[src/rtl/seg7_scan_mux.sv]
// Multiplexed 7-segment display driver: scan prescaler, digit rotation, double-buffered
// display data, hex/decimal glyph decode, leading-zero blanking and PWM brightness.
module seg7_scan_mux #(
    parameter int NUM_DIGITS    = 4,
    parameter int SCAN_DIV_BITS = 12,
    parameter int PWM_BITS      = 3,
    parameter bit ACTIVE_LOW    = 1'b1
) (
    input  logic                    i_clk,
    input  logic                    i_reset,
    input  logic [4*NUM_DIGITS-1:0] i_value,
    input  logic [NUM_DIGITS-1:0]   i_dp,
    input  logic                    i_load,
    input  logic                    i_hex,
    input  logic                    i_lzb,
    input  logic [PWM_BITS-1:0]     i_bright,
    output logic [6:0]              o_seg,
    output logic                    o_dp,
    output logic [NUM_DIGITS-1:0]   o_an,
    output logic                    o_frame
);

    localparam int IDX_W = (NUM_DIGITS > 1) ? $clog2(NUM_DIGITS) : 1;
    localparam logic [IDX_W-1:0]      LAST_IDX = IDX_W'(NUM_DIGITS - 1);
    localparam logic [6:0]            SEG_OFF  = {7{ACTIVE_LOW}};
    localparam logic [NUM_DIGITS-1:0] AN_OFF   = {NUM_DIGITS{ACTIVE_LOW}};

    logic [SCAN_DIV_BITS-1:0] prescaler;
    logic [PWM_BITS-1:0]      pwm_cnt;
    logic [IDX_W-1:0]         idx;
    logic                     idx_moved;

    logic [4*NUM_DIGITS-1:0]  shadow_value;
    logic [NUM_DIGITS-1:0]    shadow_dp;
    logic                     shadow_hex;
    logic                     pending;

    logic [4*NUM_DIGITS-1:0]  disp_value;
    logic [NUM_DIGITS-1:0]    disp_dp;
    logic                     disp_hex;

    logic                     tick;
    logic                     wrap;
    logic                     lit;
    logic [3:0]               cur_nib;
    logic                     cur_dp;
    logic                     upper_zero;
    logic                     lz_blank;
    logic [6:0]               glyph;
    logic [NUM_DIGITS-1:0]    an_next;

    assign tick = &prescaler;
    assign wrap = tick && (idx == LAST_IDX);
    assign lit  = (pwm_cnt <= i_bright);

    // Walk from the most significant digit down so upper_zero covers digit k and everything above it.
    always_comb begin
        cur_nib    = 4'h0;
        cur_dp     = 1'b0;
        upper_zero = 1'b1;
        lz_blank   = 1'b0;
        an_next    = '0;
        for (int k = NUM_DIGITS - 1; k >= 0; k--) begin
            upper_zero = upper_zero && (disp_value[4*k +: 4] == 4'h0);
            an_next[k] = (idx == IDX_W'(k));
            if (idx == IDX_W'(k)) begin
                cur_nib  = disp_value[4*k +: 4];
                cur_dp   = disp_dp[k];
                lz_blank = upper_zero && (k != 0);
            end
        end
    end

    always_comb begin
        glyph = 7'h00;
        case (cur_nib)
            4'h0: glyph = 7'h3F;
            4'h1: glyph = 7'h06;
            4'h2: glyph = 7'h5B;
            4'h3: glyph = 7'h4F;
            4'h4: glyph = 7'h66;
            4'h5: glyph = 7'h6D;
            4'h6: glyph = 7'h7D;
            4'h7: glyph = 7'h07;
            4'h8: glyph = 7'h7F;
            4'h9: glyph = 7'h6F;
            4'hA: glyph = 7'h77;
            4'hB: glyph = 7'h7C;
            4'hC: glyph = 7'h39;
            4'hD: glyph = 7'h5E;
            4'hE: glyph = 7'h79;
            4'hF: glyph = 7'h71;
            default: glyph = 7'h00;
        endcase
        if (!disp_hex && (cur_nib > 4'd9)) glyph = 7'h00;
        if (i_lzb && lz_blank) glyph = 7'h00;
    end

    always_ff @(posedge i_clk) begin
        if (i_reset) begin
            prescaler    <= '0;
            pwm_cnt      <= '0;
            idx          <= '0;
            idx_moved    <= 1'b0;
            shadow_value <= '0;
            shadow_dp    <= '0;
            shadow_hex   <= 1'b0;
            pending      <= 1'b0;
            disp_value   <= '0;
            disp_dp      <= '0;
            disp_hex     <= 1'b0;
            o_seg        <= SEG_OFF;
            o_dp         <= ACTIVE_LOW;
            o_an         <= AN_OFF;
            o_frame      <= 1'b0;
        end else begin
            prescaler <= prescaler + 1'b1;
            pwm_cnt   <= pwm_cnt + 1'b1;
            idx_moved <= tick;
            if (tick) idx <= wrap ? '0 : idx + 1'b1;

            // A load on the wrap clock lands in shadow and stays pending for the next frame.
            if (wrap && pending) begin
                disp_value <= shadow_value;
                disp_dp    <= shadow_dp;
                disp_hex   <= shadow_hex;
            end
            if (i_load) begin
                shadow_value <= i_value;
                shadow_dp    <= i_dp;
                shadow_hex   <= i_hex;
                pending      <= 1'b1;
            end else if (wrap) begin
                pending <= 1'b0;
            end

            o_seg   <= (lit ? glyph : 7'h00) ^ SEG_OFF;
            o_dp    <= (lit && cur_dp) ^ ACTIVE_LOW;
            o_an    <= (idx_moved ? '0 : an_next) ^ AN_OFF;
            o_frame <= wrap;
        end
    end

endmodule

[config.mk]
export PLATFORM = ihp-sg13g2
export DESIGN_NAME = seg7_scan_mux
export DESIGN_NICKNAME = d
export VERILOG_FILES = /design/src/rtl/seg7_scan_mux.sv
export SDC_FILE = /design/constraint.sdc
export NUM_CORES = 1
export LEC_CHECK = 0
export BUFFER_PORTS_ARGS = -buffer_cell sg13g2_buf_2
export CORE_UTILIZATION = 45
export DETAILED_ROUTE_END_ITERATION = 10
export MAX_ROUTING_LAYER = Metal4
export PLACE_DENSITY = 0.66
export RECOVER_POWER = 100
export SYNTH_ARGS = -nofsm -noshare
export SYNTH_HDL_FRONTEND = slang
export SYNTH_SLANG_ARGS = --single-unit
[constraint.sdc]
create_clock -name i_clk -period 3.3 [get_ports i_clk]
set_clock_uncertainty 0.2 [all_clocks]
set_input_delay 0.165 -clock i_clk [delete_from_list [all_inputs] [get_ports i_clk]]
set_output_delay 0.165 -clock i_clk [all_outputs]
set_load 0.1 [all_outputs]
# ---- Yosys cells after proc, flatten, opt, wreduce, memory -nomap -nowiden
# Memory sizes are Yosys's and may differ from the RTL's.
# Index checks and enable logic that the tools add are counted.
dict set report classes {
  n_eq_ne 3
  n_reduce_logical 14
  add_sub_neg 3
  mux 19
  order_cmp 2
  bitwise 3
}
# op n
set op_table {}
lappend op_table {{7-bit 2-to-1 mux} 3}
lappend op_table {{4-bit 2-to-1 mux} 5}
lappend op_table {{12-bit by 1-bit adder with 12-bit output, second input constant} 1}
lappend op_table {{4-bit logical NOT} 3}
lappend op_table {{12-bit AND reduction} 1}
lappend op_table {{1-bit 2-to-1 mux} 10}
lappend op_table {{1-bit logical AND} 7}
lappend op_table {{7-bit NOT} 1}
lappend op_table {{2-bit == test, second input constant} 2}
lappend op_table {{4-bit > comparator, second input constant} 1}
lappend op_table {{4-bit NOT} 1}
lappend op_table {{3-bit by 1-bit adder with 3-bit output, second input constant} 1}
lappend op_table {{3-bit less-or-equal comparator} 1}
lappend op_table {{2-bit by 1-bit adder with 2-bit output, second input constant} 1}
lappend op_table {{2-bit by 1-bit == test with 1-bit output, second input constant} 1}
lappend op_table {{2-bit logical NOT} 1}
lappend op_table {{2-bit 2-to-1 mux} 1}
lappend op_table {{2-bit nonzero test} 1}
lappend op_table {{1-bit logical NOT} 1}
lappend op_table {{1-bit NOT} 1}
dict set report word_totals {
  regBits 74
  output_inout_bits 13
  romBits 112
  n_memories 1
}
# name depth width rd rd_ports_with_merged_regs write_ports line_no
set memory_table {}
lappend memory_table {{(no name shown)} 16 7 1 0 0 76} ;# case (cur_nib)

# ---- Depth between registers and ports, before layout
# Gate-level depths: netlist (run 1).
dict set report logic_depth {
  word_depth 11
  depth_mapped 8
  mapped_depth_nobuf 5
}

# ---- Worst setup path before layout (run 1)
# Ideal clock, no wire load.
dict set report synth_timing {
  kind {reg-to-reg}
  startpoint {register prescaler[1]}
  endpoint {register disp_dp[0]}
  required_time_ns 2.974
  path_slack_ns 1.882
  stages_incl_launch_ff 9
  setup_ns 0.126
  period_less_slack_ns 1.418
  t_arrival_ns 1.092
  path_cell_list {dfrbpq_1 -> and4_1 -> and4_1 -> buf_4 -> and4_1 -> buf_2 -> buf_8 -> nand2_1 -> a21oi_1}
}
dict set report synth_via {
  elab_chain_len 3
}
# element line_no
set synth_rtl {}
lappend synth_rtl {{start, declared} 28} ;# logic [SCAN_DIV_BITS-1:0] prescaler;
lappend synth_rtl {{start signal, assigned} 117} ;# prescaler <= prescaler + 1'b1;
lappend synth_rtl {{12-bit AND reduction} 52} ;# assign tick = &prescaler;
lappend synth_rtl {{1-bit logical AND} 53} ;# assign wrap = tick && (idx == LAST_IDX);
lappend synth_rtl {{1-bit logical AND} 123} ;# if (wrap && pending) begin
lappend synth_rtl {{end signal, assigned} 125} ;# disp_dp <= shadow_dp;
lappend synth_rtl {{end, declared} 39} ;# logic [NUM_DIGITS-1:0] disp_dp;
# Every way passes these cells.
# A chain may end at the register's enable or synchronous reset.

# ---- Worst setup path in the final report (run 1)
dict set report layout_timing {
  startpoint {register idx[0]}
  endpoint {register o_seg[5]}
}
dict set report layout_via {
  elab_chain_len 11
  elab_cells_between_ends 20
}
# element line_no
set layout_rtl {}
lappend layout_rtl {{start, declared} 30} ;# logic [IDX_W-1:0] idx;
lappend layout_rtl {{start signal, assigned} 120} ;# if (tick) idx <= wrap ? '0 : idx + 1'b1;
lappend layout_rtl {{2-bit == test} 66} ;# if (idx == IDX_W'(k)) begin
lappend layout_rtl {{4-bit 2-to-1 mux (4 in series)} 66}
lappend layout_rtl {{4-bit > comparator} 95} ;# if (!disp_hex && (cur_nib > 4'd9)) glyph = 7'h00;
lappend layout_rtl {{1-bit logical AND} 95}
lappend layout_rtl {{7-bit 2-to-1 mux} 95}
lappend layout_rtl {{7-bit 2-to-1 mux *} 96} ;# if (i_lzb && lz_blank) glyph = 7'h00;
lappend layout_rtl {{7-bit 2-to-1 mux *} 137} ;# o_seg <= (lit ? glyph : 7'h00) ^ SEG_OFF;
lappend layout_rtl {{7-bit NOT (no line) *} -}
lappend layout_rtl {{end signal, assigned} 137}
lappend layout_rtl {{end, declared} 17} ;# output logic [6:0] o_seg,
# Mark *: on every way between the ends. The rest lies on a longest branch, timed or not.

==> impl_summary.txt, run 1 <==
----------------------------------------------------
[Run status]
  Status ... finished, violations left
  Failing checks ... negative hold slack, max-fanout violations

[Critical path]
  Element type at the critical path end ... flip-flop
  Required time of the worst setup path ... 3.30 ns
  Critical path data arrival time ... 2.00 ns
  Worst Reg-to-Reg Cells ... 7
  Start of the worst register-to-register path ... idx[0]
  CP Capture Point ... o_seg[5]
  CP startpoint kind ... flip-flop
  First element of the critical path ... idx[0]
  Critical path class ... flip-flop to flip-flop
  Largest fanout on the critical path ... 7
  Reg2reg setup slack ... 1.30 ns
  Endpoint of the most critical register-to-register path ... o_seg[5]

[Clock network]
  Clock Sink Count ... 74
  Gates resized, CTS repair ... 0
  Clock latency at the later pin of the worst-skew pair ... 0.34 ns
  TritonCTS clock tree ... built
  Buffer type at the clock tree root ... sg13g2_buf_4
  Clock Tree Buf Depth ... 2
  Number of H-tree levels ... 4
  Number of CTS-inserted buffers ... 17
  Clock transition time at the flip-flop clock pins of the worst setup and hold paths ... 0.03 ns
  # Post-CTS Setup Buffers ... 0
  Hold buffer count at CTS ... 31

[Die]
  Horizontal die dimension ... 152 um
  Num ports ... 41
  Total Die Area ... 23100 um2
  Overall die height ... 152 um
  Number of tap cells inserted ... 0
  Number of cell rows ... 30
  Initial Utilization ... 46.6%
  CORE AREA ... 13200 um2

[Power and ir drop]
  Register share of total power ... 63.4%
  Internal Pwr Total ... 1.65 mW
  Switching component of the power ... 0.311 mW
  Leakage ... 367 nW
  Pwr dens ... 247 nW/um2
  Net switching fraction of the power ... 15.9%
  Proportion of power drawn by combinational gates ... 5.5%
  Peak ir drop on the vdd network ... 4.56 mV
  Clock network fraction of total power ... 31.0%

[Finish]
  # nets final ... 541
  Number of filler instances in the final layout ... 723
  Signed area change from the synthesized netlist to the final layout ... 28.6%
  Diode insertion count for antenna repair ... 0
  Final design utilization ... 60.0%
  Share of layout cells above drive strength 1 ... 8.32%

[Global routing]
  Pin count of the biggest net entering global routing ... 17
  Number of antenna violations at the first check in global routing ... 0
  Remaining global-route overflow ... 0
  Total routing resource utilization after global routing ... 8.42%
  First-pass GRT wire length ... 16300 um
  Vias in the first global route ... 2866

[Timing]
  Max-slew violation count ... 0
  Final-layout worst hold slack ... -0.00132 ns
  Final worst path period need ... 2.00 ns
  Pins over their fanout limit ... 1
  Final Setup Violations ... 0
  Maximum clock frequency ... 0.500 GHz
  Transition time of the tightest slew-check pin ... 0.421 ns
  RSZ-0062 raised after global routing ... no
  Setup tns final ... 0 ns
  Final cycle utilization of the critical path ... 60.5%
  Count of endpoints failing hold in the final timing report ... 1
  Max transition margin ... 83.2%

[Placement]
  Placed wire-length estimate ... 7260 um
  Count of port buffers added during placement ... 40
  Gpl congestion ... 0.609

[Drt]
  Total Wirelength ... 9620 um
  Metal3 Routed Length ... 4360 um
  DRC violation count after routing ... 0
  Detailed Routing Iterations Pass 1 ... 4
  Metal2 layer wirelength in the final routing ... 5150 um
  Wire length on Metal4 ... 107 um
  Antenna Nets Post-Route ... 0
  Avg WL per Cell ... 18.6 um
  Via count of the routed design ... 2682
  Via-per-instance ratio ... 5.19
  Drt first-iter violations ... 167

[Min path]
  Hold path cells ... 3
  Path type of the worst min-delay path ... input port to flip-flop

[Synth]
  Number of cells produced by synthesis ... 345
  Mapped cell area ... 6170 um2
  Register bit total from synthesis ... 74
  Sequential-to-total area share from yosys stat ... 58.8%
  Flip-flop cell with the highest count after synthesis ... sg13g2_dfrbpq_1
  Yosys synthesis warning count ... 1
  Mean cell area of the mapped netlist ... 17.9 um2
  Library cells used by synthesis ... 30

[Flow run]
  Max-cap viol count ... 0

----------------------------------------------------
## sequential cells by signal, summed over array words and instances (netlist names)
signal	count
o_frame	1
shadow_hex	1
o_dp	1
pending	1
disp_hex	1
prescaler	12
disp_value	16
disp_dp	4
o_an	4
pwm_cnt	3
shadow_value	16
o_seg	7
idx	2
idx_moved	1
shadow_dp	4
## power by group through the flow
stage                     Combinational, mW  Clock, mW  Sequential (mW)
after floorplan                      0.0363          0             1.28
after global placement               0.0865          0             1.25
after detailed placement             0.0881          0             1.25
after CTS                             0.110      0.622             1.24
after global routing                  0.121      0.658             1.24
final                                 0.108      0.608             1.24
## critical path, cell delays in order (launching register included)
cell and delay, ns:
sg13g2_dfrbpq_1 0.21, sg13g2_buf_1 0.18, sg13g2_buf_1 0.24, sg13g2_mux4_1 0.36, sg13g2_or2_1 0.14, sg13g2_a221oi_1 0.16, sg13g2_nor2b_1 0.26, sg13g2_nand3_1 0.12
## metal layers
metal / global-route usage (%) / vias to the layer above / part of all wire (%)
Metal2: 15.4 / 1166 / 54
Metal1: - / 1483 / -
Metal3: 9.51 / 33 / 45
Metal5: - / - / 0
Metal4: 0 / 0 / 1.1
## cell usage in the layout (no fill, tap or decap), drive strengths merged, types with 8 or more instances in the layout
cell         netlist  routed
a21oi             45      45
buf               20      82
dfrbpq            74      74
dlygate4sd3        0      31
inv                4      10
nand2            100     100
nand3             12      12
nor2              23      23
nor2b              8       8
o21ai              9       9
tiehi              1      74
xor2              11      11
## synthesized netlist by cell type, types with 4 or more instances
library cell / count / area share, %
sg13g2_xor2_1: 11 / 2.6
sg13g2_a21oi_1: 45 / 6.6
sg13g2_inv_1: 4 / 0.35
sg13g2_nand2_1: 100 / 12
sg13g2_o21ai_1: 9 / 1.3
sg13g2_nand2b_1: 5 / 0.74
sg13g2_buf_1: 14 / 1.6
sg13g2_mux4_1: 5 / 3.1
sg13g2_xnor2_1: 4 / 0.94
sg13g2_nand3_1: 12 / 1.8
sg13g2_and4_1: 5 / 1.2
sg13g2_nor2_1: 23 / 2.7
sg13g2_nor2b_1: 7 / 1.0
sg13g2_dfrbpq_1: 74 / 59
## per-stage QoR
step                      hold WS (ns)  instances  setup slack [ns]  power, mW  area, um2
final                         -0.00132        517              1.30       1.96       7930
after global routing            0.0121        517              1.15       2.02       7930
after CTS                     0.000588        517              1.38       1.97       7960
after detailed placement        0.0889        463              1.40       1.34       7030
after global placement          0.0838        463              1.46       1.34       7030
after floorplan                 0.0708        418              1.88       1.31       6700
## kinds of logic (layout without fill, tap and decap cells)
logic type,count (synthesis),count (layout),share of synthesized area [%]
buffers and inverters,24,123,3.76
muxes,5,5,3.09
DFF,74,74,58.8
and+or+nand+nor,167,167,21.8
other,1,74,0.118
AOI/OAI and AO/OA,59,59,8.97
xor gates and xnor gates,15,15,3.53
## how the worst min path moves through the flow
stage / to / slack [ns] / start
after floorplan: shadow_value[5] / 0.07 / i_value[5]
after global placement: o_an[1] / 0.08 / idx[0]
after detailed placement: disp_value[2] / 0.09 / shadow_value[2]
after CTS: shadow_dp[0] / 0.0006 / i_load
after global routing: pending / 0.01 / i_load
final: pending / -0.001 / i_load
## area by class of cell
| class | count | area (um2) | area share, % |
|---|---|---|---|
| clock inverter | 6 | 32.7 | 0.412 |
| sequential | 74 | 3630 | 45.7 |
| timing repair buffer | 96 | 1030 | 12.9 |
| inverter | 4 | 21.8 | 0.274 |
| tie | 74 | 537 | 6.77 |
| multi-input combinational | 246 | 2300 | 29.0 |
| clock buffer | 17 | 392 | 4.94 |
Note: power is estimated with default switching activity, not from simulation.
==> run 2, diff against run 1 <==
ABC_AREA = 1   (was default)
clock period = 2.05 ns   (was 3.3 ns; I/O delays follow)
==> run 2 against run 1 <==
Against the previous run: the run ends with max-fanout violations unresolved; critical endpoint is now shadow_dp[3]; area after synthesis increased by 1.9%; combinational power increased by 80%; wire length increased by 8.8%; global-route usage increased by 0.60 points; highest routed layer unchanged; cell count increased by 13%; register-to-register slack got worse by 1.0 ns.
==> impl_summary.txt, run 2 <==
----------------------------------------------------
[Finish]
  Share of layout cells above drive strength 1 ... 8.56% (+0.24 points)
  Registers with the most flip-flops ... disp_value (16), shadow_value (16), prescaler (12)
  # nets final ... 608 (+12%)
  Post-layout instance count excluding filler cells ... 584 (+13%)
  Final design utilization ... 61.4% (+1.4 points)
  Top library cells by usage in the layout, fill and taps aside ... sg13g2_dfrbpq_1, sg13g2_tiehi, sg13g2_nand2_1, sg13g2_inv_1, sg13g2_buf_1
  Multi-input gate area in the final layout ... 2220 um2 (-3.6%)
  Diode insertion count for antenna repair ... 0 (unchanged)
  Number of filler instances in the final layout ... 727 (+0.55%)
  Sequential cell area ... 3630 um2 (unchanged)
  Cell area after layout ... 8180 um2 (+3.2%)
  Signed area change from the synthesized netlist to the final layout ... 30.3%

[Placement]
  Placed wire-length estimate ... 7600 um (+4.7%)
  Post-detailed-placement cell area ... 7260 um2 (+3.2%)
  Dpl cells ... 528 (+14%)
  Count of port buffers added during placement ... 40 (unchanged)
  DP Worst Slack ... 0.240 ns (-1.16 ns)
  Gpl congestion ... 0.598 (-1.7%)

[Synth]
  Commonest cells in the netlist ... sg13g2_dfrbpq_1, sg13g2_nand2_1, sg13g2_inv_1, sg13g2_o21ai_1, sg13g2_a21oi_1
  Most used standard cell by instance count after synthesis ... sg13g2_dfrbpq_1
  Top-area cell type share of the netlist area ... 57.7% (-1.1 points)
  Portion of netlist area occupied by mux cells ... 0% (-3.1 points)
  Dominant combinational cell family by area after synthesis ... simple AND/OR/NAND/NOR gates
  Area fraction in and, or, nand and nor cells after synthesis ... 24.6% (+2.8 points)
  Yosys synthesis warning count ... 1 (unchanged)
  Library cells used by synthesis ... 21 (-30%)
  Xor/xnor share of the synthesized area ... 0% (-3.5 points)
  Register bit total from synthesis ... 74 (unchanged)
  Number of cells produced by synthesis ... 404 (+17%)
  Mean cell area of the mapped netlist ... 15.6 um2 (-13%)
  Sequential-to-total area share from yosys stat ... 57.7% (-1.1 points)
  Biggest area contributors in the synthesized netlist ... sg13g2_dfrbpq_1, sg13g2_nand2_1, sg13g2_o21ai_1
  Flip-flop cell with the highest count after synthesis ... sg13g2_dfrbpq_1
  Most area-hungry cell type in the Yosys netlist ... sg13g2_dfrbpq_1
  Complex-gate fraction of the synthesized area ... 10.7% (+1.7 points)
  Mapped cell area ... 6280 um2 (+1.9%)

[Timing]
  RSZ-0062 raised after global routing ... no
  Final-layout worst hold slack ... 0.0683 ns (+0.0697 ns)
  Max-slew violation count ... 0 (unchanged)
  Setup tns final ... 0 ns (unchanged)
  Final cycle utilization of the critical path ... 92.8%
  PnR worst setup slack ... 0.147 ns (-1.15 ns)
  Max transition margin ... 83.1% (-0.091 points)
  Final Setup Violations ... 0 (unchanged)
  Count of endpoints failing hold in the final timing report ... 0 (-1)
  Pins over their fanout limit ... 1 (unchanged)
  Maximum clock frequency ... 0.525 GHz
  Transition time of the tightest slew-check pin ... 0.423 ns (+0.00227 ns)
  Final worst path period need ... 1.90 ns

[Critical path]
  Worst Reg-to-Reg Cells ... 10 (+3)
  Required time of the worst setup path ... 2.07 ns (-1.23 ns)
  Start of the worst register-to-register path ... prescaler[0]
  Element type at the critical path end ... flip-flop
  Reg2reg setup slack ... 0.26 ns (-1.04 ns)
  First element of the critical path ... i_reset
  Cell-by-cell listing of the critical path ... dlygate4sd3_1 -> buf_1 -> inv_1 -> buf_1 -> buf_1 -> o21ai_1 -> dlygate4sd3_1 -> a21oi_1 -> dlygate4sd3_1
  Standard cell with the maximum stage delay on the critical path ... sg13g2_dlygate4sd3_1
  CP startpoint kind ... input port
  CP Capture Point ... shadow_dp[3]
  Endpoint of the most critical register-to-register path ... disp_dp[3]
  Critical path data arrival time ... 1.92 ns (-0.08 ns)
  Delay of the slowest critical-path stage ... 0.38 ns (+0.02 ns)
  Critical path class ... input port to flip-flop
  Largest fanout on the critical path ... 7 (unchanged)

[Run status]
  Status ... finished, violations left
  Failing checks ... max-fanout violations

[Drt]
  Detailed Routing Iterations Pass 1 ... 4 (unchanged)
  Via-per-instance ratio ... 5.04 (-2.9%)
  DRC violation count after routing ... 0 (unchanged)
  Via count of the routed design ... 2943 (+9.7%)
  Total Wirelength ... 10500 um (+8.8%)
  Drt first-iter violations ... 155 (-7.2%)
  Antenna Nets Post-Route ... 0 (unchanged)
  Avg WL per Cell ... 17.9 um (-3.7%)

[Clock network]
  Clock Sink Count ... 74 (unchanged)
  Number of H-tree levels ... 4 (unchanged)
  Clock transition time at the flip-flop clock pins of the worst setup and hold paths ... 0.03 ns (about the same)
  TritonCTS clock tree ... built
  Gates resized, CTS repair ... 0 (unchanged)
  Number of CTS-inserted buffers ... 17 (unchanged)
  Buffer type at the clock tree root ... sg13g2_buf_4
  Clock latency at the later pin of the worst-skew pair ... 0.33 ns (about the same)
  Clock Tree Buf Depth ... 2 (unchanged)

[Power and ir drop]
  Clock network fraction of total power ... 30.9% (about the same)
  Peak ir drop on the vdd network ... 5.21 mV (+14%)
  Register share of total power ... 63.0% (-0.4 points)
  Switching component of the power ... 0.507 mW (+63%)
  Net switching fraction of the power ... 16.0% (+0.15 points)
  Internal Pwr Total ... 2.66 mW (+61%)
  Leakage ... 364 nW (-0.62%)
  Pwr dens ... 386 nW/um2 (+57%)
  Post-layout total power ... 3.16 mW (+62%)
  Proportion of power drawn by combinational gates ... 6.1% (+0.6 points)

[Die]
  Horizontal die dimension ... 153 um (+0.71%)
  CORE AREA ... 13300 um2 (+0.82%)
  Initial Utilization ... 47.1% (+0.48 points)
  Total Die Area ... 23500 um2 (+1.4%)
  Num ports ... 41 (unchanged)
  Number of tap cells inserted ... 0 (unchanged)
  Number of cell rows ... 30 (unchanged)
  Overall die height ... 153 um (+0.71%)

[Flow run]
  Max-cap viol count ... 0 (unchanged)

[Global routing]
  First-pass GRT wire length ... 17600 um (+8.2%)
  Remaining global-route overflow ... 0 (unchanged)
  Vias in the first global route ... 3019 (+5.3%)
  Number of antenna violations at the first check in global routing ... 0 (unchanged)
  Pin count of the biggest net entering global routing ... 17 (unchanged)
  Total routing resource utilization after global routing ... 9.02% (+0.60 points)

[Min path]
  Path type of the worst min-delay path ... input port to flip-flop

----------------------------------------------------
## run 2: cell count changes after synthesis, sizes merged, moves of 11 or more
cell,previous run,this run
inv,4,55
nand3,12,26
a21oi,45,33
xor2,11,0
nand2,100,63
o21ai,9,35
nor3,3,20
nor2b,8,25
## run 2: area by class of cell
cell class	instances	share of cell area [%]
sequential	74	44.3
multi-input combinational	258	27.1
timing repair buffer	100	13.2
tie	74	6.56
clock buffer	17	4.79
inverter	55	3.66
clock inverter	6	0.399
## run 2: critical path, delay by kind of cell
kind | cells | cell delay (ns)
buffers and inverters | 7 | 1.68
AOI/OAI and AO/OA | 2 | 0.12
## run 2: worst min path at each step
stage / startpoint / end / slack, ns / cells past startpoint
after detailed placement: i_reset / pwm_cnt[0] / 0.05 / 2
after floorplan: i_reset / o_dp / 0.03 / 2
final: i_lzb / o_seg[5] / 0.07 / 5
after CTS: i_lzb / o_seg[5] / 0.05 / 5
after global routing: i_lzb / o_seg[5] / 0.07 / 5
after global placement: i_reset / pwm_cnt[0] / 0.05 / 2
## run 2: layer usage
| metal | global-route usage, % | up-vias | wire [um] | part of all wire, % |
|---|---|---|---|---|
| Metal1 | - | 1642 | - | - |
| Metal4 | 0.117 | 0 | 379 | 3.6 |
| Metal3 | 9.96 | 61 | 4390 | 42 |
| Metal5 | - | - | 0 | 0 |
| Metal2 | 16.7 | 1240 | 5700 | 54 |
## run 2: cells by family after synthesis
logic type      after synthesis
compound gates               73
buf+inv                      71
flops                        74
other cells                   1
simple gates                185
## run 2: repair_timing
item | 4_1_cts | 5_1_grt
hold buffers | 32 | 0
setup buffers | 0 | 1
endpoints found under the hold margin | 39 | 0
endpoints found under the setup margin | 0 | 3
## run 2: power by group through the flow
stage | registers [mW] | logic [mW] | clock network (mW)
after floorplan | 2.05 | 0.0703 | 0
after global placement | 2.01 | 0.152 | 0
after detailed placement | 2.01 | 0.155 | 0
after CTS | 1.99 | 0.194 | 1.00
after global routing | 1.99 | 0.216 | 1.07
final | 1.99 | 0.194 | 0.977
